This run uses the ASAP7 PDK with modified .lib files. The gates' delay, capacitance and power values were changed, so the results differ from those of the original ASAP7. The other PDK files (.lef, .gds, wire RC) are unchanged.

## src/rtl/alu_exec_unit_pkg.sv

```systemverilog
// Shared ALU definitions: operand width, ALU_* operation codes and the
// single-cycle datapath function used by the execution unit.
package alu_exec_unit_pkg;

  localparam int XLEN    = 32;
  localparam int SHAMT_W = $clog2(XLEN);

  // Operation codes driven by the ALU control unit; 12..15 are undefined.
  localparam logic [3:0] ALU_ADD  = 4'd0;
  localparam logic [3:0] ALU_SUB  = 4'd1;
  localparam logic [3:0] ALU_AND  = 4'd2;
  localparam logic [3:0] ALU_OR   = 4'd3;
  localparam logic [3:0] ALU_XOR  = 4'd4;
  localparam logic [3:0] ALU_SLT  = 4'd5;
  localparam logic [3:0] ALU_SLTU = 4'd6;
  localparam logic [3:0] ALU_SLL  = 4'd7;
  localparam logic [3:0] ALU_SRL  = 4'd8;
  localparam logic [3:0] ALU_SRA  = 4'd9;
  localparam logic [3:0] ALU_PASS = 4'd10;
  localparam logic [3:0] ALU_NOP  = 4'd11;

  function automatic logic alu_is_shift(input logic [3:0] sel);
    return (sel == ALU_SLL) || (sel == ALU_SRL) || (sel == ALU_SRA);
  endfunction

  function automatic logic alu_is_legal(input logic [3:0] sel);
    return sel <= ALU_NOP;
  endfunction

  // Non-shift operations; shifts and undefined codes yield 0 here.
  function automatic logic [XLEN-1:0] alu_logic(input logic [3:0] sel,
                                                input logic [XLEN-1:0] a,
                                                input logic [XLEN-1:0] b);
    logic [XLEN-1:0] r;
    case (sel)
      ALU_ADD:  r = a + b;
      ALU_SUB:  r = a - b;
      ALU_AND:  r = a & b;
      ALU_OR:   r = a | b;
      ALU_XOR:  r = a ^ b;
      ALU_SLT:  r = {{(XLEN-1){1'b0}}, ($signed(a) < $signed(b))};
      ALU_SLTU: r = {{(XLEN-1){1'b0}}, (a < b)};
      ALU_PASS: r = b;
      default:  r = '0;
    endcase
    return r;
  endfunction

endpackage

```

## src/rtl/alu_exec_unit_serial_shifter.sv

```systemverilog
// alu_serial_shifter: one-bit-per-cycle shifter. Loaded on start_i, then
// shifts work_q once per cycle while cnt_q counts down. done_o is high in
// the cycle whose edge completes the last step; result_o is that final value.
module alu_serial_shifter
  import alu_exec_unit_pkg::*;
(
  input  logic               clk,
  input  logic               rst,
  input  logic               start_i,
  input  logic [3:0]         op_i,
  input  logic [XLEN-1:0]    data_i,
  input  logic [SHAMT_W-1:0] shamt_i,
  output logic               done_o,
  output logic [XLEN-1:0]    result_o
);

  logic [XLEN-1:0]    work_q, work_d, work_step;
  logic [SHAMT_W-1:0] cnt_q, cnt_d;
  logic               left_q, left_d;
  logic               arith_q, arith_d;

  // One-bit step in the latched direction; arithmetic right fills with sign.
  always_comb begin
    work_step = left_q ? {work_q[XLEN-2:0], 1'b0}
                       : {arith_q & work_q[XLEN-1], work_q[XLEN-1:1]};
  end

  assign done_o   = (cnt_q == SHAMT_W'(1));
  assign result_o = work_step;

  // Load on start, otherwise step while the counter is non-zero.
  always_comb begin
    work_d  = work_q;
    cnt_d   = cnt_q;
    left_d  = left_q;
    arith_d = arith_q;
    if (start_i) begin
      work_d  = data_i;
      cnt_d   = shamt_i;
      left_d  = (op_i == ALU_SLL);
      arith_d = (op_i == ALU_SRA);
    end else if (cnt_q != '0) begin
      work_d = work_step;
      cnt_d  = cnt_q - SHAMT_W'(1);
    end
  end

  // Shifter state registers; reset discards any operation in flight.
  always_ff @(posedge clk) begin
    if (rst) begin
      work_q  <= '0;
      cnt_q   <= '0;
      left_q  <= 1'b0;
      arith_q <= 1'b0;
    end else begin
      work_q  <= work_d;
      cnt_q   <= cnt_d;
      left_q  <= left_d;
      arith_q <= arith_d;
    end
  end

endmodule

```

## src/rtl/alu_exec_unit.sv

```systemverilog
// alu_exec_unit: handshaked execution-stage ALU with registered result,
// zero and illegal flags. Optional macro ALU_BARREL_SHIFT_EN selects a
// single-cycle barrel shifter; otherwise shifts use alu_serial_shifter.
module alu_exec_unit
  import alu_exec_unit_pkg::*;
(
  input  logic            clk,
  input  logic            rst,
  input  logic            in_valid,
  output logic            in_ready,
  input  logic [3:0]      alu_sel,
  input  logic [XLEN-1:0] op_a,
  input  logic [XLEN-1:0] op_b,
  output logic            out_valid,
  input  logic            out_ready,
  output logic [XLEN-1:0] result,
  output logic            zero,
  output logic            illegal
);

`ifdef ALU_BARREL_SHIFT_EN
  typedef enum logic [1:0] {ST_IDLE = 2'd0, ST_DONE = 2'd2} state_t;
`else
  typedef enum logic [1:0] {ST_IDLE = 2'd0, ST_SHIFT = 2'd1, ST_DONE = 2'd2} state_t;
`endif

  state_t             state_q;
  logic [XLEN-1:0]    result_q;
  logic               zero_q, illegal_q, out_valid_q;
  logic               accept;
  logic [SHAMT_W-1:0] shamt;
  logic [XLEN-1:0]    imm_result;

  // DONE accepts a new request only in the cycle its result drains.
  assign in_ready = (state_q == ST_IDLE) || ((state_q == ST_DONE) && out_ready);
  assign accept   = in_valid && in_ready;
  assign shamt    = op_b[SHAMT_W-1:0];

  // Result for every operation that finishes in the accept cycle.
  always_comb begin
    imm_result = alu_logic(alu_sel, op_a, op_b);
    case (alu_sel)
`ifdef ALU_BARREL_SHIFT_EN
      ALU_SLL: imm_result = op_a << shamt;
      ALU_SRL: imm_result = op_a >> shamt;
      ALU_SRA: imm_result = $signed(op_a) >>> shamt;
`else
      ALU_SLL, ALU_SRL, ALU_SRA: imm_result = op_a;  // only reached with shamt == 0
`endif
      default: ;
    endcase
  end

`ifndef ALU_BARREL_SHIFT_EN
  logic            start_shift;
  logic            shift_done;
  logic [XLEN-1:0] shift_result;

  assign start_shift = accept && alu_is_shift(alu_sel) && (shamt != '0);

  alu_serial_shifter u_shifter (
    .clk      (clk),
    .rst      (rst),
    .start_i  (start_shift),
    .op_i     (alu_sel),
    .data_i   (op_a),
    .shamt_i  (shamt),
    .done_o   (shift_done),
    .result_o (shift_result)
  );
`endif

  // Control FSM and registered outputs.
  always_ff @(posedge clk) begin
    if (rst) begin
      state_q     <= ST_IDLE;
      out_valid_q <= 1'b0;
      result_q    <= '0;
      zero_q      <= 1'b0;
      illegal_q   <= 1'b0;
    end else if (accept) begin
`ifndef ALU_BARREL_SHIFT_EN
      if (start_shift) begin
        state_q     <= ST_SHIFT;
        out_valid_q <= 1'b0;
      end else
`endif
      begin
        state_q     <= ST_DONE;
        out_valid_q <= 1'b1;
        result_q    <= imm_result;
        zero_q      <= (imm_result == '0);
        illegal_q   <= !alu_is_legal(alu_sel);
      end
    end else if ((state_q == ST_DONE) && out_ready) begin
      state_q     <= ST_IDLE;
      out_valid_q <= 1'b0;
`ifndef ALU_BARREL_SHIFT_EN
    end else if ((state_q == ST_SHIFT) && shift_done) begin
      state_q     <= ST_DONE;
      out_valid_q <= 1'b1;
      result_q    <= shift_result;
      zero_q      <= (shift_result == '0);
      illegal_q   <= 1'b0;
`endif
    end
  end

  assign out_valid = out_valid_q;
  assign result    = result_q;
  assign zero      = zero_q;
  assign illegal   = illegal_q;

endmodule

```

## config.mk

```make
export PLATFORM = asap7
export DESIGN_NAME = alu_exec_unit
export DESIGN_NICKNAME = d
export VERILOG_FILES = /design/src/rtl/alu_exec_unit_pkg.sv /design/src/rtl/alu_exec_unit_serial_shifter.sv /design/src/rtl/alu_exec_unit.sv
export SDC_FILE = /design/constraint.sdc
export NUM_CORES = 1
export LEC_CHECK = 0
export BC_NLDM_LIB_FILES = /design/modified/asap7sc7p5t_AO_RVT_FF_nldm_211120.lib /design/modified/asap7sc7p5t_INVBUF_RVT_FF_nldm_220122.lib /design/modified/asap7sc7p5t_OA_RVT_FF_nldm_211120.lib /design/modified/asap7sc7p5t_SIMPLE_RVT_FF_nldm_211120.lib /design/modified/asap7sc7p5t_SEQ_RVT_FF_nldm_220123.lib
export BUFFER_PORTS_ARGS = -buffer_cell BUFx2_ASAP7_75t_R
export CORE_MARGIN = 1.2
export CORE_UTILIZATION = 30
export CORNER = BC
export CTS_CLUSTER_SIZE = 8
export DETAILED_ROUTE_END_ITERATION = 8
export PLACE_DENSITY = 0.53
export SYNTH_ARGS = -nofsm -noshare
export SYNTH_HDL_FRONTEND = slang
export SYNTH_SLANG_ARGS = --single-unit
```

## constraint.sdc

```tcl
# times in ps, capacitances in fF
create_clock -name clk -period 550 [get_ports clk]
set_input_delay 27.5 -clock clk [delete_from_list [all_inputs] [get_ports clk]]
set_output_delay 27.5 -clock clk [all_outputs]
set_load 5 [all_outputs]
```

## asap7_excerpts/config.mk

```make
# Some lines of asap7/config.mk
# The design's config.mk overrides what is set with ?=.
export DONT_USE_CELLS          = *x1p*_ASAP7* *xp*_ASAP7*
export DONT_USE_CELLS          += SDF* ICG*
export IO_PLACER_H             ?= M4
export IO_PLACER_V             ?= M5
export PLACE_DENSITY ?= 0.60
export MIN_ROUTING_LAYER       ?= M2
export MIN_CLK_ROUTING_LAYER   ?= M4
export MAX_ROUTING_LAYER       ?= M7
```

## asap7_excerpts/tech.lef

```lef
# Some lines of asap7/lef/asap7_tech_1x_201209.lef
LAYER M2
  TYPE ROUTING ;
  DIRECTION HORIZONTAL ;
  WIDTH 0.018 ;
  PITCH 0.045 0.036 ;
END M2
LAYER M3
  TYPE ROUTING ;
  DIRECTION VERTICAL ;
  PITCH 0.036 ;
  WIDTH 0.018 ;
END M3
LAYER M4
  TYPE ROUTING ;
  DIRECTION HORIZONTAL ;
  PITCH 0.048 ;
  WIDTH 0.024 ;
END M4
LAYER M5
  TYPE ROUTING ;
  DIRECTION VERTICAL ;
  PITCH 0.048 ;
  WIDTH 0.024 ;
END M5
LAYER M6
  TYPE ROUTING ;
  DIRECTION HORIZONTAL ;
  PITCH 0.064 ;
  WIDTH 0.032 ;
END M6
LAYER M7
  TYPE ROUTING ;
  DIRECTION VERTICAL ;
  PITCH 0.064 ;
  WIDTH 0.032 ;
  TYPE ROUTING ;
  DIRECTION VERTICAL ;
END M7
# Some lines of asap7/lef/asap7sc7p5t_28_R_1x_220121a.lef
SITE asap7sc7p5t
  CLASS CORE ;
  SIZE 0.054 BY 0.270 ;
END asap7sc7p5t
```

## asap7_excerpts/setRC.tcl

```tcl
# Some lines of asap7/setRC.tcl
# Resistance in kohm and capacitance in fF, per um of wire. Final timing uses extracted values instead.
set_layer_rc -layer M2 -resistance 4.62311E-02 -capacitance 1.84542E-01
set_layer_rc -layer M3 -resistance 3.63251E-02 -capacitance 1.53955E-01
set_layer_rc -layer M4 -resistance 2.03083E-02 -capacitance 1.89434E-01
set_layer_rc -layer M5 -resistance 1.93005E-02 -capacitance 1.71593E-01
set_layer_rc -layer M6 -resistance 1.18619E-02 -capacitance 1.76146E-01
set_layer_rc -layer M7 -resistance 1.25311E-02 -capacitance 1.47030E-01
set_wire_rc -signal -resistance 3.23151E-02 -capacitance 1.73323E-01
set_wire_rc -clock -resistance 5.13971E-02 -capacitance 1.44549E-01
```

## asap7_excerpts/modified/cells.lib

```liberty
/* modified .lib (not the original values) */
/* Excerpt of the modified library that the flow read. Cells: for some kinds of gate, the type with
   the most total area after synthesis of run 1. Some cells of the worst setup path after synthesis
   of run 1 are included. Delay tables are given for some arcs of that path, cut to the rows and
   columns near its slews and loads. Where several tables fit an arc's edges, the slowest sets its
   delay; tables that set no delay on this path are left out. Further tables are examples, with
   their first few index points only. All files have the units and conditions of the first. Other
   cells, attributes and tables are omitted. */
/* /design/modified/asap7sc7p5t_AO_RVT_FF_nldm_211120.lib (modified) */
library (asap7sc7p5t_AO_RVT_FF_nldm_211120) {
  delay_model : table_lookup;
  capacitive_load_unit (1,ff);
  leakage_power_unit : "1pW";
  time_unit : "1ps";
  voltage_unit : "1V";
  nom_voltage : 0.77;
  lu_table_template (delay_template_7x7_x1) {
    variable_1 : input_net_transition;
    variable_2 : total_output_net_capacitance;
  }
  power_lut_template (power_template_7x7_x1) {
    variable_1 : input_transition_time;
    variable_2 : total_output_net_capacitance;
  }
  cell (AO21x1_ASAP7_75t_R) {
    area : 0.08748;
    leakage_power () {
      value : 42.6479;
    }
    pin (Y) {
      direction : output;
      function : "(A1 * A2) + (B)";
      internal_power () {
        related_pin : "B";
        when : "(!A1 * !A2)";
        rise_power (power_template_7x7_x1) {
          index_1 ("5, 10, 20");
          index_2 ("0.72, 1.44");
          values ( \
            "0.183108, 0.191722", \
            "0.174316, 0.181404", \
            "0.169168, 0.175593" \
          );
        }
      }
    }
    pin (A1) {
      direction : input;
      capacitance : 0.77501;
      rise_capacitance : 0.77501;
      fall_capacitance : 0.764496;
    }
    pin (A2) {
      direction : input;
      capacitance : 0.792716;
      rise_capacitance : 0.792716;
      fall_capacitance : 0.792501;
    }
    pin (B) {
      direction : input;
      capacitance : 0.793079;
      rise_capacitance : 0.783523;
      fall_capacitance : 0.793079;
    }
  }
  cell (AO221x1_ASAP7_75t_R) {
    area : 0.1458;
    pin (Y) {
      direction : output;
      function : "(A1 * A2) + (B1 * B2) + (C)";
      timing () {
        related_pin : "B2";
        timing_sense : positive_unate;
        timing_type : combinational;
        when : "(A1 * !A2 * B1 * !C)";
        cell_fall (delay_template_7x7_x1) {
          index_1 ("10, 20");
          index_2 ("1.44, 2.88");
          values ( \
            "19.1686, 22.6627", \
            "21.5716, 25.0534" \
          );
        }
      }
    }
    pin (A1) {
      direction : input;
      capacitance : 0.655498;
      rise_capacitance : 0.6461;
      fall_capacitance : 0.655498;
    }
    pin (A2) {
      direction : input;
      capacitance : 0.612765;
      rise_capacitance : 0.60921;
      fall_capacitance : 0.612765;
    }
    pin (B1) {
      direction : input;
      capacitance : 0.713044;
      rise_capacitance : 0.713026;
      fall_capacitance : 0.713044;
    }
    pin (B2) {
      direction : input;
      capacitance : 0.671983;
      rise_capacitance : 0.671983;
      fall_capacitance : 0.665639;
    }
    pin (C) {
      direction : input;
      capacitance : 0.668015;
      rise_capacitance : 0.65836;
      fall_capacitance : 0.668015;
    }
  }
}
/* /design/modified/asap7sc7p5t_INVBUF_RVT_FF_nldm_220122.lib (modified) */
library (asap7sc7p5t_INVBUF_RVT_FF_nldm_211120) {
  lu_table_template (delay_template_7x7_x1) {
    variable_1 : input_net_transition;
    variable_2 : total_output_net_capacitance;
  }
  cell (BUFx2_ASAP7_75t_R) {
    area : 0.0729;
    leakage_power () {
      value : 94.8067;
    }
    pin (Y) {
      direction : output;
      function : "A";
    }
    pin (A) {
      direction : input;
      capacitance : 0.652057;
      rise_capacitance : 0.652057;
      fall_capacitance : 0.651678;
    }
  }
  cell (BUFx6f_ASAP7_75t_R) {
    area : 0.1458;
    pin (Y) {
      direction : output;
      function : "A";
      timing () {
        related_pin : "A";
        timing_sense : positive_unate;
        timing_type : combinational;
        cell_rise (delay_template_7x7_x1) {
          index_1 ("5, 10, 20");
          index_2 ("5.76, 11.52, 23.04");
          values ( \
            "7.5982, 9.33132, 12.5145", \
            "8.52273, 10.2408, 13.4227", \
            "10.0301, 11.7556, 14.9567" \
          );
        }
      }
    }
    pin (A) {
      direction : input;
      capacitance : 1.50647;
      rise_capacitance : 1.50647;
      fall_capacitance : 1.50247;
    }
  }
  cell (INVx1_ASAP7_75t_R) {
    area : 0.04374;
    leakage_power () {
      value : 17.6127;
    }
    pin (Y) {
      direction : output;
      function : "!A";
      timing () {
        related_pin : "A";
        timing_sense : negative_unate;
        timing_type : combinational;
        cell_rise (delay_template_7x7_x1) {
          index_1 ("5, 10, 20");
          index_2 ("0.72, 1.44");
          values ( \
            "3.50068, 4.83177", \
            "4.49689, 5.96524", \
            "5.90671, 7.85713" \
          );
        }
      }
    }
    pin (A) {
      direction : input;
      capacitance : 0.793111;
      rise_capacitance : 0.793066;
      fall_capacitance : 0.793111;
    }
  }
}
/* /design/modified/asap7sc7p5t_OA_RVT_FF_nldm_211120.lib (modified) */
library (asap7sc7p5t_OA_RVT_FF_nldm_211120) {
  lu_table_template (delay_template_7x7_x1) {
    variable_1 : input_net_transition;
    variable_2 : total_output_net_capacitance;
  }
  power_lut_template (power_template_7x7_x1) {
    variable_1 : input_transition_time;
    variable_2 : total_output_net_capacitance;
  }
  cell (OA211x2_ASAP7_75t_R) {
    area : 0.11664;
    leakage_power () {
      value : 97.7843;
    }
    pin (Y) {
      direction : output;
      function : "(A1 * B * C) + (A2 * B * C)";
      timing () {
        related_pin : "A2";
        timing_sense : positive_unate;
        timing_type : combinational;
        cell_fall (delay_template_7x7_x1) {
          index_1 ("20, 40");
          index_2 ("2.88, 5.76, 11.52");
          values ( \
            "29.4031, 33.9049, 41.622", \
            "35.0184, 39.5436, 47.3294" \
          );
        }
      }
      internal_power () {
        related_pin : "C";
        when : "(!A1 * A2 * B)";
        rise_power (power_template_7x7_x1) {
          index_1 ("5, 10, 20");
          index_2 ("1.44, 2.88, 5.76");
          values ( \
            "0.413599, 0.424412, 0.441053", \
            "0.409764, 0.42021, 0.436996", \
            "0.405003, 0.413829, 0.418976" \
          );
        }
      }
    }
    pin (A1) {
      direction : input;
      capacitance : 0.800926;
      rise_capacitance : 0.794226;
      fall_capacitance : 0.800926;
    }
    pin (A2) {
      direction : input;
      capacitance : 0.84422;
      rise_capacitance : 0.843699;
      fall_capacitance : 0.84422;
    }
    pin (B) {
      direction : input;
      capacitance : 0.646785;
      rise_capacitance : 0.646785;
      fall_capacitance : 0.636831;
    }
    pin (C) {
      direction : input;
      capacitance : 0.661946;
      rise_capacitance : 0.661946;
      fall_capacitance : 0.64993;
    }
  }
}
/* /design/modified/asap7sc7p5t_SIMPLE_RVT_FF_nldm_211120.lib (modified) */
library (asap7sc7p5t_SIMPLE_RVT_FF_nldm_250407) {
  lu_table_template (delay_template_7x7) {
    variable_1 : input_net_transition;
    variable_2 : total_output_net_capacitance;
  }
  cell (AND2x2_ASAP7_75t_R) {
    area : 0.08748;
    cell_leakage_power : 76.7672;
    leakage_power () {
      value : 76.7672;
    }
    pin (Y) {
      direction : output;
      function : "(A * B)";
    }
    pin (A) {
      direction : input;
      capacitance : 0.616424;
      rise_capacitance : 0.616424;
      fall_capacitance : 0.604117;
    }
    pin (B) {
      direction : input;
      capacitance : 0.628942;
      rise_capacitance : 0.627992;
      fall_capacitance : 0.628942;
    }
  }
  cell (AND3x1_ASAP7_75t_R) {
    area : 0.08748;
    pin (Y) {
      direction : output;
      function : "(A * B * C)";
      timing () {
        related_pin : "A";
        timing_sense : positive_unate;
        timing_type : combinational;
        cell_fall (delay_template_7x7) {
          index_1 ("5, 10");
          index_2 ("2.88, 5.76");
          values ( \
            "15.1992, 21.7253", \
            "16.7701, 23.2984" \
          );
        }
      }
    }
    pin (A) {
      direction : input;
      capacitance : 0.712121;
      rise_capacitance : 0.71114;
      fall_capacitance : 0.712121;
    }
    pin (B) {
      direction : input;
      capacitance : 0.667567;
      rise_capacitance : 0.667567;
      fall_capacitance : 0.655391;
    }
    pin (C) {
      direction : input;
      capacitance : 0.703505;
      rise_capacitance : 0.703505;
      fall_capacitance : 0.690491;
    }
  }
  cell (FAx1_ASAP7_75t_R) {
    area : 0.20412;
    pin (CON) {
      direction : output;
      function : "(!A * !B) + (!A * !CI) + (!B * !CI)";
    }
    pin (SN) {
      direction : output;
      function : "(A * B * !CI) + (A * !B * CI) + (!A * B * CI) + (!A * !B * !CI)";
      timing () {
        related_pin : "CI";
        timing_sense : positive_unate;
        timing_type : combinational;
        when : "(!A * B)";
        cell_fall (delay_template_7x7) {
          index_1 ("5, 10, 20");
          index_2 ("0.72, 1.44, 2.88");
          values ( \
            "22.3136, 30.0771, 45.3917", \
            "23.4923, 31.2998, 46.6673", \
            "25.9472, 33.8342, 49.2646" \
          );
        }
      }
    }
    pin (A) {
      direction : input;
      capacitance : 2.32934;
      rise_capacitance : 2.32934;
      fall_capacitance : 2.3272;
    }
    pin (B) {
      direction : input;
      capacitance : 2.55586;
      rise_capacitance : 2.55213;
      fall_capacitance : 2.55586;
    }
    pin (CI) {
      direction : input;
      capacitance : 1.88247;
      rise_capacitance : 1.87991;
      fall_capacitance : 1.88247;
    }
  }
  cell (MAJx2_ASAP7_75t_R) {
    area : 0.13122;
    cell_leakage_power : 107.23;
    leakage_power () {
      value : 107.23;
    }
    pin (Y) {
      direction : output;
      function : "(A * B) + (A * C) + (B * C)";
    }
    pin (A) {
      direction : input;
      capacitance : 0.752501;
      rise_capacitance : 0.752501;
      fall_capacitance : 0.752153;
    }
    pin (B) {
      direction : input;
      capacitance : 1.4258;
      rise_capacitance : 1.4132;
      fall_capacitance : 1.4258;
    }
    pin (C) {
      direction : input;
      capacitance : 1.22785;
      rise_capacitance : 1.22494;
      fall_capacitance : 1.22785;
    }
  }
  cell (NAND2x1_ASAP7_75t_R) {
    area : 0.08748;
    cell_leakage_power : 40.8928;
    leakage_power () {
      value : 40.8928;
    }
    pin (Y) {
      direction : output;
      function : "(!A) + (!B)";
      timing () {
        related_pin : "A";
        timing_sense : negative_unate;
        timing_type : combinational;
        cell_fall (delay_template_7x7) {
          index_1 ("10, 20");
          index_2 ("0.72, 1.44");
          values ( \
            "4.11183, 5.16095", \
            "4.80774, 6.01791" \
          );
        }
      }
    }
    pin (A) {
      direction : input;
      capacitance : 1.26241;
      rise_capacitance : 1.26241;
      fall_capacitance : 1.22301;
    }
    pin (B) {
      direction : input;
      capacitance : 1.26424;
      rise_capacitance : 1.26236;
      fall_capacitance : 1.26424;
    }
  }
  cell (NOR2x1_ASAP7_75t_R) {
    area : 0.08748;
    cell_leakage_power : 50.4602;
    leakage_power () {
      value : 50.4602;
    }
    pin (Y) {
      direction : output;
      function : "(!A * !B)";
      timing () {
        related_pin : "A";
        timing_sense : negative_unate;
        timing_type : combinational;
        cell_rise (delay_template_7x7) {
          index_1 ("5, 10, 20");
          index_2 ("0.72, 1.44");
          values ( \
            "5.69748, 7.28375", \
            "6.72087, 8.35777", \
            "8.03932, 9.99096" \
          );
        }
      }
    }
    pin (A) {
      direction : input;
      capacitance : 1.24196;
      rise_capacitance : 1.20013;
      fall_capacitance : 1.24196;
    }
    pin (B) {
      direction : input;
      capacitance : 1.25878;
      rise_capacitance : 1.25878;
      fall_capacitance : 1.25654;
    }
  }
  cell (OR2x2_ASAP7_75t_R) {
    area : 0.08748;
    cell_leakage_power : 56.6035;
    leakage_power () {
      value : 56.6035;
    }
    pin (Y) {
      direction : output;
      function : "(A) + (B)";
    }
    pin (A) {
      direction : input;
      capacitance : 0.803767;
      rise_capacitance : 0.786115;
      fall_capacitance : 0.803767;
    }
    pin (B) {
      direction : input;
      capacitance : 0.800859;
      rise_capacitance : 0.800859;
      fall_capacitance : 0.800059;
    }
  }
  cell (OR4x1_ASAP7_75t_R) {
    area : 0.10206;
    pin (Y) {
      direction : output;
      function : "(A) + (B) + (C) + (D)";
      timing () {
        related_pin : "A";
        timing_sense : positive_unate;
        timing_type : combinational;
        cell_fall (delay_template_7x7) {
          index_1 ("5, 10, 20");
          index_2 ("0.72, 1.44, 2.88");
          values ( \
            "18.6618, 21.1342, 25.1842", \
            "19.5642, 22.04, 26.0809", \
            "21.8903, 24.354, 28.3908" \
          );
        }
      }
    }
    pin (A) {
      direction : input;
      capacitance : 0.919702;
      rise_capacitance : 0.919702;
      fall_capacitance : 0.917532;
    }
    pin (B) {
      direction : input;
      capacitance : 0.859103;
      rise_capacitance : 0.843002;
      fall_capacitance : 0.859103;
    }
    pin (C) {
      direction : input;
      capacitance : 0.857268;
      rise_capacitance : 0.839532;
      fall_capacitance : 0.857268;
    }
    pin (D) {
      direction : input;
      capacitance : 0.88262;
      rise_capacitance : 0.863338;
      fall_capacitance : 0.88262;
    }
  }
  cell (XNOR2x1_ASAP7_75t_R) {
    area : 0.17496;
    pin (Y) {
      direction : output;
      function : "(A * B) + (!A * !B)";
      timing () {
        related_pin : "B";
        timing_sense : positive_unate;
        timing_type : combinational;
        when : "A";
        cell_rise (delay_template_7x7) {
          index_1 ("5, 10, 20");
          index_2 ("1.44, 2.88, 5.76");
          values ( \
            "10.0916, 11.6628, 14.3962", \
            "10.681, 12.2546, 14.9995", \
            "11.7929, 13.3789, 16.1297" \
          );
        }
      }
    }
    pin (A) {
      direction : input;
      capacitance : 1.79891;
      rise_capacitance : 1.75114;
      fall_capacitance : 1.79891;
    }
    pin (B) {
      direction : input;
      capacitance : 1.81819;
      rise_capacitance : 1.8029;
      fall_capacitance : 1.81819;
    }
  }
  cell (XNOR2x2_ASAP7_75t_R) {
    area : 0.16038;
    cell_leakage_power : 84.9008;
    leakage_power () {
      value : 84.9008;
    }
    pin (Y) {
      direction : output;
      function : "(A * B) + (!A * !B)";
    }
    pin (A) {
      direction : input;
      capacitance : 1.158;
      rise_capacitance : 1.15114;
      fall_capacitance : 1.158;
    }
    pin (B) {
      direction : input;
      capacitance : 1.08534;
      rise_capacitance : 1.08534;
      fall_capacitance : 0.982492;
    }
  }
}
/* /design/modified/asap7sc7p5t_SEQ_RVT_FF_nldm_220123.lib (modified) */
library (asap7sc7p5t_SEQ_RVT_FF_nldm_220123) {
  lu_table_template (delay_template_7x7) {
    variable_1 : input_net_transition;
    variable_2 : total_output_net_capacitance;
  }
  power_lut_template (passive_power_template_7x1) {
    variable_1 : input_transition_time;
  }
  cell (DFFHQNx1_ASAP7_75t_R) {
    area : 0.2916;
    leakage_power () {
      value : 150.698;
    }
    pin (QN) {
      direction : output;
      function : "IQN";
      timing () {
        related_pin : "CLK";
        timing_sense : non_unate;
        timing_type : rising_edge;
        cell_rise (delay_template_7x7) {
          index_1 ("5, 10");
          index_2 ("0.72, 1.44, 2.88");
          values ( \
            "29.0292, 31.8941, 36.5783", \
            "30.3819, 33.2126, 37.9021" \
          );
        }
      }
    }
    pin (CLK) {
      direction : input;
      capacitance : 0.642072;
      rise_capacitance : 0.636462;
      fall_capacitance : 0.642072;
      internal_power () {
        when : "(!D * !QN)";
        fall_power (passive_power_template_7x1) {
          index_1 ("5, 10, 20");
          values ( \
            "1.219, 1.20916, 1.2004" \
          );
        }
      }
    }
    pin (D) {
      direction : input;
      capacitance : 0.76426;
      rise_capacitance : 0.76426;
      fall_capacitance : 0.761685;
    }
    ff (IQN,IQNN) {
      clocked_on : "CLK";
      next_state : "!D";
    }
  }
}
```

(results with the modified .lib)
-- After elaboration in Yosys (flattened, before gate mapping)
Cells that the tools add are included.
- flip-flop bits (word level): 76
- bits in latches: 0
- RAM bits: 0
- bits in read-only memories: 0
- input port bits: 72
- output and inout port bits: 36
- memories kept: 0
- $add $sub $neg: 3
- multipliers: 0
- div/mod/pow operators: 0
- magnitude comparators: 3
- equality and inequality tests: 15
- shifts and indexed selects: 0
- muxes and demuxes: 27
- bitwise logic cells: 4
- reduce and logical (&&, ||, !) cells: 20
- operators with widths (cell ; count):
    $mux 32 ; 8
    $pmux 32 s8 ; 1
    $logic_not 32->1 ; 2
    $lt 32x32->1 ; 2
    $add 32x32->32 ; 1
    $and 32x32->32 ; 1
    $or 32x32->32 ; 1
    $sub 32x32->32 ; 1
    $xor 32x32->32 ; 1
    $eq 4x3->1 const B ; 4
    $eq 4x4->1 const B ; 3
    $mux 1 ; 12
    $mux 5 ; 2
    $reduce_bool 5->1 ; 2
    $eq 4x2->1 const B ; 2
    $mux 2 ; 4
    $eq 5x1->1 const B ; 1
    $logic_and 1x1->1 ; 5
    $sub 5x1->5 const B ; 1
    $eq 4x1->1 const B ; 1
    $le 4x4->1 const B ; 1
    $logic_not 4->1 ; 1
    $ne 2x2->1 const B ; 2
    $reduce_bool 2->1 ; 2
    9 further kinds ; 11

-- Depth between registers and ports, before layout
Gate-level depths: netlist of run 1.
- word-level depth: 8
- depth in mapped cells: 20
- mapped depth without buffers: 19

-- Cells and area by module
A second synthesis of run 1 with hierarchy kept.
- cell total of the unflattened synthesis: 1561
- area total of the unflattened synthesis: 173.648 µm²
- modules (own cells, without submodules) (module ; instances ; cells each ; area an instance (µm²) ; sequential area each (µm²)):
    alu_exec_unit ; 1 ; 1268 ; 138.423 ; 10.498
    alu_serial_shifter ; 1 ; 293 ; 35.225 ; 11.372

-- Worst setup path after synthesis of run 1
OpenSTA, ideal clock, no wires.
- path type: in2reg
- start point: in op_b[4]
- end point: reg zero_q (netlist: zero)
- arrival time: 428.3 ps
- setup slack: 108.5 ps
- stages on the path: 20
- buffers on the path: 1
- cells stage by stage: BUFx6f XNOR2x1 OA211x2 OA31x2 AOI211x1 OA211x2 OA31x2 OR4x1 AND3x1 MAJx2 MAJx2 FAx1 AO221x1 AOI21x1 AND4x1 NAND2x1 OR5x1 OR5x1 OR4x1 AOI21x1
- word-level cells in the longest chain between the ends: 6
- elaborated cells on any way between the ends: 16
- ends and longest elaborated chain (what ; RTL line ; source):
    start: declaration ; alu_exec_unit.sv:13 ; input logic [XLEN-1:0] op_b,
    $sub 32x32->32 (tied with other cells) ; alu_exec_unit_pkg.sv:37 ; ALU_SUB: r = a - b;
    $pmux 32 s8 ; alu_exec_unit_pkg.sv:35 ; case (sel)
    $mux 32 ; alu_exec_unit.sv:42 ; case (alu_sel)
    $logic_not 32->1 ; alu_exec_unit.sv:92 ; zero_q <= (imm_result == '0);
    $mux 1 ; alu_exec_unit.sv:83 ; if (start_shift) begin
    $mux 1 ; alu_exec_unit.sv:81 ; end else if (accept) begin
    end signal: assignment ; alu_exec_unit.sv:92 ;
    end signal: assignment ; alu_exec_unit.sv:103 ; zero_q <= (shift_result == '0);
    end: declaration ; alu_exec_unit.sv:29 ; logic zero_q, illegal_q, out_valid_q;
Parallel ways exist; a longest one is shown, timed or not. The select of a mux whose other input is x is not followed.
A chain may end at the register's enable or synchronous reset.

-- Worst setup path after layout of run 1
- start point: in op_a[4]
- end point: reg zero_q (netlist: zero)
- word-level cells in the longest chain between the ends: 6
- elaborated cells on any way between the ends: 12
- ends and longest elaborated chain (what ; RTL line ; source):
    start: declaration ; alu_exec_unit.sv:12 ; input logic [XLEN-1:0] op_a,
    $sub 32x32->32 (tied with other cells) ; alu_exec_unit_pkg.sv:37 ;
    $pmux 32 s8 ; alu_exec_unit_pkg.sv:35 ;
    $mux 32 (*) ; alu_exec_unit.sv:42 ;
    $logic_not 32->1 (*) ; alu_exec_unit.sv:92 ;
    $mux 1 (*) ; alu_exec_unit.sv:83 ;
    $mux 1 (*) ; alu_exec_unit.sv:81 ;
Every way passes the cells marked *; elsewhere a longest branch is shown, timed or not. The select of a mux whose other input is x is not followed.

-- Use of the excerpt's cells after synthesis of run 1
- cells by type (cell ; count ; area (µm²)):
    DFFHQNx1 ; 75 ; 21.870
    OA211x2 ; 135 ; 15.746
    AO21x1 ; 138 ; 12.072
    AND2x2 ; 131 ; 11.460
    BUFx2 ; 137 ; 9.987
    AO221x1 ; 55 ; 8.019
    MAJx2 ; 61 ; 8.004
    OR2x2 ; 79 ; 6.911
    INVx1 ; 152 ; 6.648
    NAND2x1 ; 72 ; 6.299
    XNOR2x2 ; 35 ; 5.613
    AND3x1 ; 55 ; 4.811
    NOR2x1 ; 34 ; 2.974
    OR4x1 ; 21 ; 2.143
    FAx1 ; 3 ; 0.612
    XNOR2x1 ; 2 ; 0.350
    BUFx6f ; 2 ; 0.292
    other types (23) ; 330 ; 42.763
    all cells ; 1517 ; 166.576

-- Slew, load and delay along the worst setup path after synthesis of run 1
OpenSTA, ideal clock, no wires.
- path type: in2reg
- arrival at the input port: 27.5 ps
- arcs (cell ; arc ; edge in and out ; input slew (ps) ; fanout ; output load (fF) ; arc delay (ps) ; arrival at the output (ps)):
    BUFx6f ; A to Y ; rise to rise ; 0.0 ; 9 ; 8.32 ; 7.5 ; 35.0
    XNOR2x1 ; B to Y ; rise to rise ; 6.9 ; 5 ; 3.63 ; 12.6 ; 47.6
    OA211x2 ; B to Y ; rise to rise ; 16.9 ; 1 ; 0.82 ; 21.3 ; 68.8
    OA31x2 ; B1 to Y ; rise to rise ; 8.4 ; 4 ; 5.38 ; 28.7 ; 97.5
    AOI211x1 ; A2 to Y ; rise to fall ; 21.2 ; 3 ; 3.24 ; 21.9 ; 119.4
    OA211x2 ; A2 to Y ; fall to fall ; 32.5 ; 6 ; 6.43 ; 38.3 ; 157.8
    OA31x2 ; A1 to Y ; fall to fall ; 23.4 ; 4 ; 4.80 ; 25.5 ; 183.3
    OR4x1 ; A to Y ; fall to fall ; 17.9 ; 1 ; 0.71 ; 21.4 ; 204.7
    AND3x1 ; A to Y ; fall to fall ; 8.5 ; 3 ; 3.70 ; 18.2 ; 222.8
    MAJx2 ; C to Y ; fall to fall ; 19.5 ; 1 ; 1.23 ; 19.4 ; 242.2
    MAJx2 ; C to Y ; fall to fall ; 7.0 ; 1 ; 1.88 ; 17.7 ; 259.9
    FAx1 ; CI to SN ; fall to fall ; 8.4 ; 1 ; 0.67 ; 22.5 ; 282.4
    AO221x1 ; B2 to Y ; fall to fall ; 16.2 ; 1 ; 1.55 ; 20.9 ; 303.3
    AOI21x1 ; B to Y ; fall to rise ; 10.6 ; 1 ; 0.72 ; 7.5 ; 310.8
    AND4x1 ; A to Y ; rise to rise ; 8.9 ; 2 ; 2.11 ; 24.3 ; 335.1
    NAND2x1 ; A to Y ; rise to fall ; 18.0 ; 1 ; 0.79 ; 4.8 ; 339.9
    OR5x1 ; E to Y ; fall to fall ; 6.4 ; 1 ; 0.79 ; 27.5 ; 367.5
    OR5x1 ; E to Y ; fall to fall ; 10.1 ; 1 ; 0.88 ; 28.4 ; 395.9
    OR4x1 ; D to Y ; fall to fall ; 10.5 ; 1 ; 1.36 ; 24.9 ; 420.8
    AOI21x1 ; A2 to Y ; fall to rise ; 11.4 ; 1 ; 0.76 ; 7.5 ; 428.3
- arrival time: 428.3 ps
- data required time: 536.8 ps
- setup slack: 108.5 ps

(results with the modified .lib)
==> run_results.csv, run 1 <==
group,metric,value,unit
run_status,status,"completed",
logic_synthesis,synthCells,1517,
placed_design,place_hpwl,4080,um
cts,clockBufferDepth,2,
logic_synthesis,netlist_area,167,sq um
cts,htreeDepth,3,
logic_synthesis,synth_top_cell_by_area,"DFFHQNx1",
logic_synthesis,avgSynthCellArea,0.110,sq um
cells_and_area,multiInputGateArea,127,sq um
routing,ant_nets,0,
power,swShare,0.358,
floorplan,start_util,0.305,
floorplan,core,545,sq um
routing,drc,0,
cts,holdBufCountCts,0,
power,peakVddDrop,3.07,mV
logic_synthesis,yosysMostFrequentCell,"INVx1",
cells_and_area,fin_nets,1579,
setup_path,startpoint_type,"input port",
global_routing,grtUsageTotal,0.0921,
cells_and_area,regArea,21.9,sq um
global_routing,grt_pass1_vias,12700,
cts,postCtsResizedCells,0,
routing,drt-total-wl,5400,um
logic_synthesis,synth_top_flop_cell,"DFFHQNx1",
logic_synthesis,ys_ff_latch,75,
setup_path,crit_path_max_fanout,12,
logic_synthesis,ys_warn_count,1,
power,p_seq_frac,0.294,
flow_run,max-cap-violations,0,
sta,whs,26.6,ps
routing,drt_iter0_drc,478,
sta,clock_skew,2.57,ps
cts,clk_pin_slew_worst_paths,9,ps
power,clockPowerShare,0.126,
routing,dr.pass1.iters,4,
sta,tightestPinTransition,180,ps
placed_design,gp_congestion,0.603,
routing,dr_wl_m4,553,um
routing,wl_per_cell,3.22,um
power,p_int,1.01,mW
logic_synthesis,ys_types,40,
setup_path,critPathKind,"input port to flop",
worst_hold_path,hold_class,"input port to flop",
sta,fin_crit_sh,0.828,
sta,finalHoldViolations,0,
power,comb_power_share,0.579,
logic_synthesis,syn_nets,1592,
sta,max-slew-margin-rel,0.438,
routing,vias,14900,
sta,finalCriticalPeriod,455,ps
logic_synthesis,ys_seq_area_frac,0.131,
cts,cts_root_buf,"BUFx8",
cells_and_area,synthToLayoutAreaGrowth,3.34,%
sta,rsz0062_at_grt,"no",
cts,cts_setup_buffers,0,
cells_and_area,fillerInstances,2706,
global_routing,grt_max_degree,58,
placed_design,portBuffers,107,
power,power_switching,562,uW
floorplan,rows,86,
cts,tritoncts,"built",
power,p_leak,86.9,nW
sta,tns,0,ps
logic_synthesis,ys_top_cells_by_area,"DFFHQNx1 13%, OA211x2 9.5%, AO21x1 7.2%",
cells_and_area,drive_gt1_frac,0.453,
routing,viasPerCell,8.89,
floorplan,dieArea,674,sq um
logic_synthesis,yosysTopAreaCellShare,0.131,
cts,cts_sinks,75,
cells_and_area,fin_area,172,sq um
setup_path,arrival,471,ps
routing,route.m3.wl,2500,um
routing,m2_length,2210,um
floorplan,die_w,26.0,um
global_routing,grt-ovfl-total,0,
power,power_density,9130,nW/um^2
sta,setup_violations,0,
logic_synthesis,ys_top_cells_by_count,"152 x INVx1, 138 x AO21x1, 137 x BUFx2",
setup_path,required,566,ps
sta,timing.fmax,2200,MHz
cts,cts_buffers,9,
placed_design,place_area,170,sq um
cts,clk_latency,26,ps
sta,drv_slew,0,
setup_path,endpoint_kind,"flop",
floorplan,die_h,26.0,um
logic_synthesis,async_reset_ff_frac,0,
floorplan,ios,108,
global_routing,grt_pass1_wl,7700,um
cells_and_area,utilization,0.316,
cells_and_area,antennaDiodeCount,0,
[final cells by class]
cell class              instances  share of cell area
well taps                     172              0.0291
multi-input cells            1145               0.739
repair buffers                121              0.0545
clock buffers                   9             0.00915
clock inverters                 5             0.00237
inverters                     152              0.0386
flip-flops and latches         75               0.127
[placed cells by master, fill, tap and decap left out, types with 38 or more instances in the layout]
master,instances
AO21x1,138
AO221x1,55
OR2x2,79
NAND2x1,72
BUFx2,107
AND3x1,55
OA21x2,50
AND2x2,131
INVx1,152
MAJx2,61
AND4x1,38
OA211x2,135
DFFHQNx1,75
[cells by family (layout without fill, tap and decap cells)]
group | count (synthesis) | after routing | share of synthesized area
fa+ha+maj | 64 | 64 | 0.0517
buf+inv | 297 | 287 | 0.105
xor+xnor | 69 | 69 | 0.0666
simple gates | 479 | 479 | 0.263
compound gates | 533 | 533 | 0.383
flops | 75 | 75 | 0.131
[worst paths after layout]
check,start,end,slack (ps),depth (start not counted)
setup / recovery,op_a[4],zero,95,20
hold / removal,op_a[24],u_shifter.work_q[24],27,2
setup reg to reg,u_shifter.left_q,zero,201,8
hold reg to reg,result[8],result[8],36,1
[state kept, by name, indices dropped and copies added (netlist names)]
name,count
illegal,1
u_shifter.left_q,1
u_shifter.work_q,32
result,32
state_q,2
zero,1
u_shifter.arith_q,1
u_shifter.cnt_q,5
[critical path, stage by stage]
cell and delay, ps:
BUFx2 14, XNOR2x1 16, OA211x2 23, OA31x2 30, AOI211x1 25, OA211x2 41, OA31x2 27, OR4x1 23
AND3x1 19, MAJx2 21, MAJx2 18, FAx1 24, AO221x1 22, AOI21x1 8, AND4x1 27, NAND2x1 5
OR5x1 29, OR5x1 29, OR4x1 26, AOI21x1 8
[stage by stage]
stage / std cells / setup slack (ps) / power, mW
finish: 1679 / 94.6 / 1.57
global route: 1679 / 88.0 / 1.60
CTS: 1678 / 103 / 1.57
global placement: 1664 / 73.7 / 1.37
floorplan: 1517 / 109 / 1.29
detailed placement: 1664 / 73.7 / 1.37
[metal layers]
metal / GRT usage / share of wire
M2: 0.232 / 0.41
M3: 0.178 / 0.46
M4: 0.0178 / 0.10
M5: 0.0181 / 0.025
M6: 0 / 0
M7: 0 / 0
[power groups by stage]
stage / Clock [mW] / Sequential, mW / Combinational (mW)
finish: 0.198 / 0.463 / 0.910
global route: 0.206 / 0.464 / 0.933
CTS: 0.200 / 0.463 / 0.903
detailed placement: 0 / 0.471 / 0.901
global placement: 0 / 0.471 / 0.902
floorplan: 0 / 0.467 / 0.822
No activity file was read; power rests on OpenSTA's default activity.
==> inputs of run 2 (changes only) <==
--- a/config.mk
+++ b/config.mk
@@ -5,6 +5,7 @@
 export SDC_FILE = /design/constraint.sdc
 export NUM_CORES = 1
 export LEC_CHECK = 0
+export ABC_AREA = 1
 export BC_NLDM_LIB_FILES = /design/modified/asap7sc7p5t_AO_RVT_FF_nldm_211120.lib /design/modified/asap7sc7p5t_INVBUF_RVT_FF_nldm_220122.lib /design/modified/asap7sc7p5t_OA_RVT_FF_nldm_211120.lib /design/modified/asap7sc7p5t_SIMPLE_RVT_FF_nldm_211120.lib /design/modified/asap7sc7p5t_SEQ_RVT_FF_nldm_220123.lib
 export BUFFER_PORTS_ARGS = -buffer_cell BUFx2_ASAP7_75t_R
 export CORE_MARGIN = 1.2
@@ -12,7 +13,7 @@
 export CORNER = BC
 export CTS_CLUSTER_SIZE = 8
 export DETAILED_ROUTE_END_ITERATION = 8
-export PLACE_DENSITY = 0.53
+export PLACE_DENSITY = 0.54
 export SYNTH_ARGS = -nofsm -noshare
 export SYNTH_HDL_FRONTEND = slang
 export SYNTH_SLANG_ARGS = --single-unit
==> constraint.sdc (replaced) <==
# times in ps, capacitances in fF
create_clock -name clk -period 388 [get_ports clk]
set_input_delay 19.4 -clock clk [delete_from_list [all_inputs] [get_ports clk]]
set_output_delay 19.4 -clock clk [all_outputs]
set_load 5 [all_outputs]
(results with the modified .lib)
==> run 2 against run 1 <==
Against the previous run:
- sequential cell count unchanged
- synthesized area grew 15%
- cell area is 16% higher
- non-clock buffer count did not move
- synthesized cell count grew 26%
- sequential share of layout area is 1.8 points lower
- combinational power rose by 63%
- first-iteration DRC count down 54%
- clock-buffer cell count is 3 higher
- setup slack gained 13 ps
- utilization increased by 0.47 points
- critical path depth shrank 11
- largest power group unchanged
==> run_results.csv, run 2 <==
group,metric,value,unit
cells_and_area,layout_commonest_cell,"NAND2x1",
logic_synthesis,netlist_area,191,sq um
routing,dr.pass1.iters,4,
power,comb_power_share,0.588,
logic_synthesis,avgSynthCellArea,0.0997,sq um
setup_path,crit_chain,"OA21x2, NAND2x2, INVx2, AND3x1, BUFx3, INVx2, BUFx6f, OA21x2, OA211x2",
global_routing,grt_util_m2,0.203,
cts,postCtsResizedCells,0,
logic_synthesis,ys_top_cells_by_area,"NAND2x1 25%, DFFHQNx1 11%, INVx1 7.6%",
cells_and_area,fin_nets,2031,
setup_path,cp_slowest_cell,"OA21x2",
cts,cts_buffers,9,
setup_path,endpoint_kind,"flop",
placed_design,place_hpwl,4590,um
cells_and_area,fillerInstances,3168,
logic_synthesis,ys_top_cells_by_count,"554 x NAND2x1, 333 x INVx1, 162 x AO21x1",
logic_synthesis,synthCells,1916,
cts,htreeDepth,3,
setup_path,startpoint_type,"flop",
cts,cts_sinks,75,
global_routing,grt_pass1_wl,8050,um
cts,tritoncts,"built",
sta,fin_crit_sh,0.721,
placed_design,dp.cells,2176,
logic_synthesis,yosysMostFrequentCell,"NAND2x1",
sta,finalCriticalPeriod,280,ps
logic_synthesis,ys_ff_latch,75,
placed_design,gp_congestion,0.592,
setup_path,critPathKind,"flop to flop",
cells_and_area,multiInputGateArea,144,sq um
cts,clockBufferDepth,2,
global_routing,grtUsageTotal,0.0855,
logic_synthesis,synth_top_cell_by_area,"NAND2x1",
cts,clk_pin_slew_worst_paths,9,ps
sta,setup_violations,0,
floorplan,ios,108,
flow_run,max-cap-violations,0,
logic_synthesis,async_reset_ff_frac,0,
cells_and_area,drive_gt1_frac,0.209,
setup_path,crit_path_max_fanout,68,
global_routing,grt-ovfl-total,0,
floorplan,die_h,27.6,um
sta,clock_skew,2.13,ps
cells_and_area,synthToLayoutAreaGrowth,4.84,%
floorplan,start_util,0.305,
setup_path,arrival,301,ps
setup_path,timing.rr.start,"state_q[1]",
cts,holdBufCountCts,0,
power,p_leak,90.2,nW
floorplan,dieArea,763,sq um
sta,rsz0062_at_grt,"no",
routing,ant_nets,0,
setup_path,regToRegSetupSlack,108,ps
sta,timing.fmax,3570,MHz
logic_synthesis,syn_nets,1991,
logic_synthesis,yosysTopAreaCellShare,0.254,
global_routing,grt_pass1_vias,13500,
routing,vias,15200,
global_routing,grtUsagem4,0.0236,
logic_synthesis,ys_warn_count,1,
power,peakVddDrop,5.43,mV
run_status,status,"completed",
logic_synthesis,ys_seq_area_frac,0.115,
global_routing,busiest_layer,"M2",
setup_path,cp-endpoint,"u_shifter.work_q[23]",
routing,viasPerCell,6.95,
cells_and_area,utilization,0.320,
cts,clk_latency,26,ps
setup_path,path_depth,9,
cells_and_area,layout_common_cells,"554 x NAND2x1, 333 x INVx1, 162 x AO21x1, 157 x NOR2x1, 109 x BUFx2",
logic_synthesis,synth_top_flop_cell,"DFFHQNx1",
power,finalPower,2.51,mW
power,power_switching,993,uW
power,p_seq_frac,0.295,
worst_hold_path,hold_class,"input port to flop",
power,p_int,1.52,mW
logic_synthesis,ys_types,46,
routing,wl_per_cell,2.52,um
cts,cts_root_buf,"BUFx8",
global_routing,grt_max_degree,69,
power,power_density,12600,nW/um^2
sta,finalHoldViolations,0,
sta,tns,0,ps
setup_path,cp_num_buf_inv,4,
sta,max-slew-margin-rel,0.477,
cells_and_area,regArea,21.9,sq um
setup_path,required,409,ps
floorplan,die_w,27.6,um
global_routing,grtUsagem3,0.167,
routing,drt-total-wl,5520,um
setup_path,cpLargestDelayFamily,"compound AO/OA/AOI/OAI gates",
setup_path,crit_start,"state_q[1]",
routing,drt_iter0_drc,222,
floorplan,rows,92,
placed_design,portBuffers,107,
sta,tightestPinTransition,167,ps
power,swShare,0.395,
setup_path,reg2reg_depth,9,
setup_path,reg2reg_to,"u_shifter.work_q[23]",
cts,cts_setup_buffers,0,
setup_path,slowest_delay,42,ps
routing,drc,0,
sta,drv_slew,0,
cells_and_area,fin_cells,2192,
cells_and_area,antennaDiodeCount,0,
power,clockPowerShare,0.117,
floorplan,core,625,sq um
run 2: cell types whose count changed after synthesis, sizes merged, moves of 32 or more:
cell / before / now
AND2: 131 / 50
AND3: 55 / 6
AND4: 38 / 6
AO221: 55 / 7
AOI21: 27 / 92
BUF: 145 / 92
INV: 152 / 363
MAJ: 61 / 6
NAND2: 72 / 570
NAND3: 6 / 69
NOR2: 34 / 169
OA211: 135 / 38
OR2: 79 / 14
run 2: metrics by stage:
| stage | area, sq um | setup slack, ps | hold WS [ps] |
|---|---|---|---|
| CTS | 200 | 116 | 13.8 |
| global route | 200 | 98.3 | 15.1 |
| detailed placement | 198 | 116 | 37.4 |
| floorplan | 191 | 140 | 22.1 |
| finish | 200 | 108 | 15.7 |
| global placement | 198 | 118 | 37.3 |
run 2: area by class of cell:
class | count | area share
multi-input cells | 1386 | 0.718
flip-flops and latches | 75 | 0.109
inverters | 363 | 0.0824
repair buffers | 121 | 0.0457
well taps | 231 | 0.0336
clock buffers | 12 | 0.00918
clock inverters | 4 | 0.00160
run 2: metal layers:
layer / wire, um / up-vias
M1: - / 6014
M2: 2210 / 8347
M3: 2580 / 768
M4: 520 / 103
M5: 209 / 0
M6: 0 / 0
M7: 0 / -
run 2: how the worst min path moves through the flow:
stage | from | end | slack [ps] | depth (start not counted)
2_1_floorplan | rst | result[11] | 22 | 2
3_3_place_gp | result[14] | result[14] | 37 | 3
6_report | alu_sel[1] | u_shifter.arith_q | 16 | 3
4_1_cts | alu_sel[1] | u_shifter.arith_q | 14 | 3
5_1_grt | alu_sel[1] | u_shifter.arith_q | 15 | 3
3_5_place_dp | result[22] | result[22] | 37 | 3
run 2: power by group through the flow:
stage	sequential (mW)	clock [mW]	combinational, mW
after floorplan	0.746	0	1.33
after global placement	0.753	0	1.47
after detailed placement	0.753	0	1.47
after CTS	0.742	0.298	1.48
after global routing	0.744	0.307	1.53
final	0.741	0.294	1.48
run 2: worst min-delay path, delay by kind of cell:
family / cells / cell delay [ps]
simple gates: 1 / 14
compound gates: 1 / 6
buf+inv: 1 / 10
run 2: cells by family (layout without fill, tap and decap cells):
group | count (synthesis) | count (layout) | share of synthesized area
AND/OR/NAND/NOR | 899 | 899 | 0.453
buffers and inverters | 455 | 500 | 0.132
AO/OA/AOI/OAI | 398 | 398 | 0.225
XOR/XNOR | 80 | 80 | 0.0678
flip-flops | 75 | 75 | 0.115
adder cells (fa/ha/maj) | 9 | 9 | 0.00733
==> inputs of run 3 (changes only) <==
==> constraint.sdc (replaced) <==
# times in ps, capacitances in fF
create_clock -name clk -period 255 [get_ports clk]
set_input_delay 12.75 -clock clk [delete_from_list [all_inputs] [get_ports clk]]
set_output_delay 12.75 -clock clk [all_outputs]
set_load 5 [all_outputs]
(results with the modified .lib)
==> run 3 against run 2 <==
Against the previous run:
- cell area is 3.9% higher
- wire length increased by 0.87%
- power grew 55%
- critical path depth is 1 higher
- sequential cell count stayed put
- worst hold slack worse by 11 ps
- clock power increased by 51%
- die area unchanged
- clock skew up 0.43 ps
- non-clock buffer count increased by 87
- sequential power is 52% higher
- via count increased by 2.7%
- largest cell class unchanged
==> run_results.csv, run 3 (same netlist as run 2, synthesis figures left out) <==
group,metric,value,unit
sta,tightestPinTransition,139,ps
setup_path,critPathKind,"flop to flop",
placed_design,portBuffers,107,
cts,postCtsResizedCells,0,
cells_and_area,drive_gt1_frac,0.243,
floorplan,dieArea,763,sq um
cells_and_area,antennaDiodeCount,0,
cts,cts_root_buf,"BUFx8",
sta,finalCriticalPeriod,223,ps
cells_and_area,multiInputGateArea,144,sq um
setup_path,crit_chain,"OA21x2, NAND2x2, INVx2, AND3x1, INVx2, NAND2x1, INVx2, BUFx3, OA21x2, OA21x2",
sta,fin_crit_sh,0.874,
setup_path,cp_slowest_cell,"DFFHQNx1",
run_status,status,"completed",
global_routing,grtUsageTotal,0.0859,
worst_hold_path,whs_endpoint,"u_shifter.cnt_q[3]",
setup_path,reg2reg_depth,10,
placed_design,gp_congestion,0.598,
power,peakVddDrop,6.43,mV
cts,clk_latency,26,ps
cts,htreeDepth,3,
sta,finalHoldViolations,0,
setup_path,crit_path_max_fanout,19,
global_routing,grt-ovfl-total,0,
setup_path,reg2reg_to,"u_shifter.work_q[29]",
placed_design,place_ws,7.53,ps
worst_hold_path,hold_class,"input port to flop",
setup_path,required,277,ps
cells_and_area,synthToLayoutAreaGrowth,8.93,%
global_routing,grt_max_degree,48,
sta,tns,0,ps
sta,setup_ws,32.2,ps
setup_path,arrival,245,ps
cts,holdBufCountCts,0,
worst_hold_path,worstHoldStart,"op_b[3]",
routing,drc,0,
flow_run,max-cap-violations,0,
routing,viasPerCell,6.86,
routing,vias,15600,
cells_and_area,fin_area,208,sq um
floorplan,ios,108,
cells_and_area,regArea,21.9,sq um
cts,cts_setup_buffers,0,
global_routing,grt_pass1_vias,13800,
routing,wl_per_cell,2.44,um
sta,drv_slew,0,
routing,drt_iter0_drc,238,
sta,timing.fmax,4490,MHz
routing,dr.pass1.iters,4,
setup_path,endpoint_kind,"flop",
sta,setup_violations,0,
cts,cts_buffers,9,
cells_and_area,fin_nets,2118,
worst_hold_path,hold-path-cell-count,5,
cells_and_area,layout_common_cells,"554 x NAND2x1, 333 x INVx1, 162 x AO21x1, 157 x NOR2x1, 110 x BUFx2",
floorplan,die_h,27.6,um
floorplan,start_util,0.305,
cts,clk_pin_slew_worst_paths,10,ps
cells_and_area,fillerInstances,3172,
floorplan,core,625,sq um
routing,drt-total-wl,5570,um
cts,clockBufferDepth,2,
placed_design,place_area,206,sq um
sta,clock_skew,2.56,ps
sta,max-slew-margin-rel,0.567,
global_routing,grt_pass1_wl,8090,um
placed_design,place_hpwl,4730,um
setup_path,startpoint_type,"flop",
setup_path,timing.rr.start,"state_q[1]",
routing,ant_nets,0,
setup_path,cpLargestDelayFamily,"buffers and inverters",
cts,cts_sinks,75,
power,power_density,18700,nW/um^2
sta,rsz0062_at_grt,"no",
cts,tritoncts,"built",
floorplan,rows,92,
setup_path,cp_num_buf_inv,4,
setup_path,regToRegSetupSlack,32,ps
cells_and_area,layout_commonest_cell,"NAND2x1",
setup_path,slowest_delay,39,ps
power,p_leak,97.5,nW
floorplan,die_w,27.6,um
## run 3: cell types whose count changed in the layout (fill, tap and decap cells not counted), sizes merged
cell  before  now
BUF      133  220
## run 3: worst reg2reg max path, delay by kind of cell, from the launching register on
family	cells	stage delay, ps
AO/OA/AOI/OAI	3	66
buffers and inverters	4	65
flip-flops	1	39
AND/OR/NAND/NOR	3	50
## run 3: final cells by class
class	count	area share
tap	231	0.0324
multi-input combinational	1386	0.691
sequential	75	0.105
inverter	363	0.0793
clock inverter	4	0.00154
timing repair buffer	208	0.0817
clock buffer	12	0.00862
## run 3: worst max-delay path by stage
stage,start,end,slack (ps),cells after the start
2_1_floorplan,op_a[12],zero,14,19
3_3_place_gp,op_a[27],zero,7,20
3_5_place_dp,op_a[27],zero,8,20
4_1_cts,state_q[1],u_shifter.work_q[29],33,10
5_1_grt,state_q[1],u_shifter.work_q[30],27,10
6_report,state_q[1],u_shifter.work_q[29],32,10
## run 3: through the flow
step / std cells / total power, mW / hold slack, ps / utilization
6_report: 2279 / 3.89 / 4.97 / 0.333
5_1_grt: 2279 / 3.99 / 5.21 / 0.333
4_1_cts: 2279 / 3.89 / 3.80 / 0.333
3_5_place_dp: 2263 / 3.46 / 33.5 / 0.329
3_3_place_gp: 2263 / 3.45 / 33.0 / 0.329
2_1_floorplan: 1916 / 3.16 / 15.5 / -
## run 3: metal layers
metal / GRT usage / share of wire / up-vias / wire length [um]
M5: 0.0156 / 0.024 / 2 / 132
M2: 0.208 / 0.40 / 8516 / 2240
M1: - / - / 6187 / -
M7: 0 / 0 / - / 0
M3: 0.175 / 0.48 / 850 / 2670
M6: 0 / 0 / 0 / 0
M4: 0.0168 / 0.093 / 88 / 519
## run 3: power by group
part | total, mW | leakage (nW) | internal (mW) | switching [mW]
Clock | 0.444 | 1.76 | 0.239 | 0.206
Combinational | 2.32 | 83.6 | 1.09 | 1.23
Sequential | 1.13 | 12.2 | 1.04 | 0.0886
Total | 3.89 | 97.5 | 2.36 | 1.53
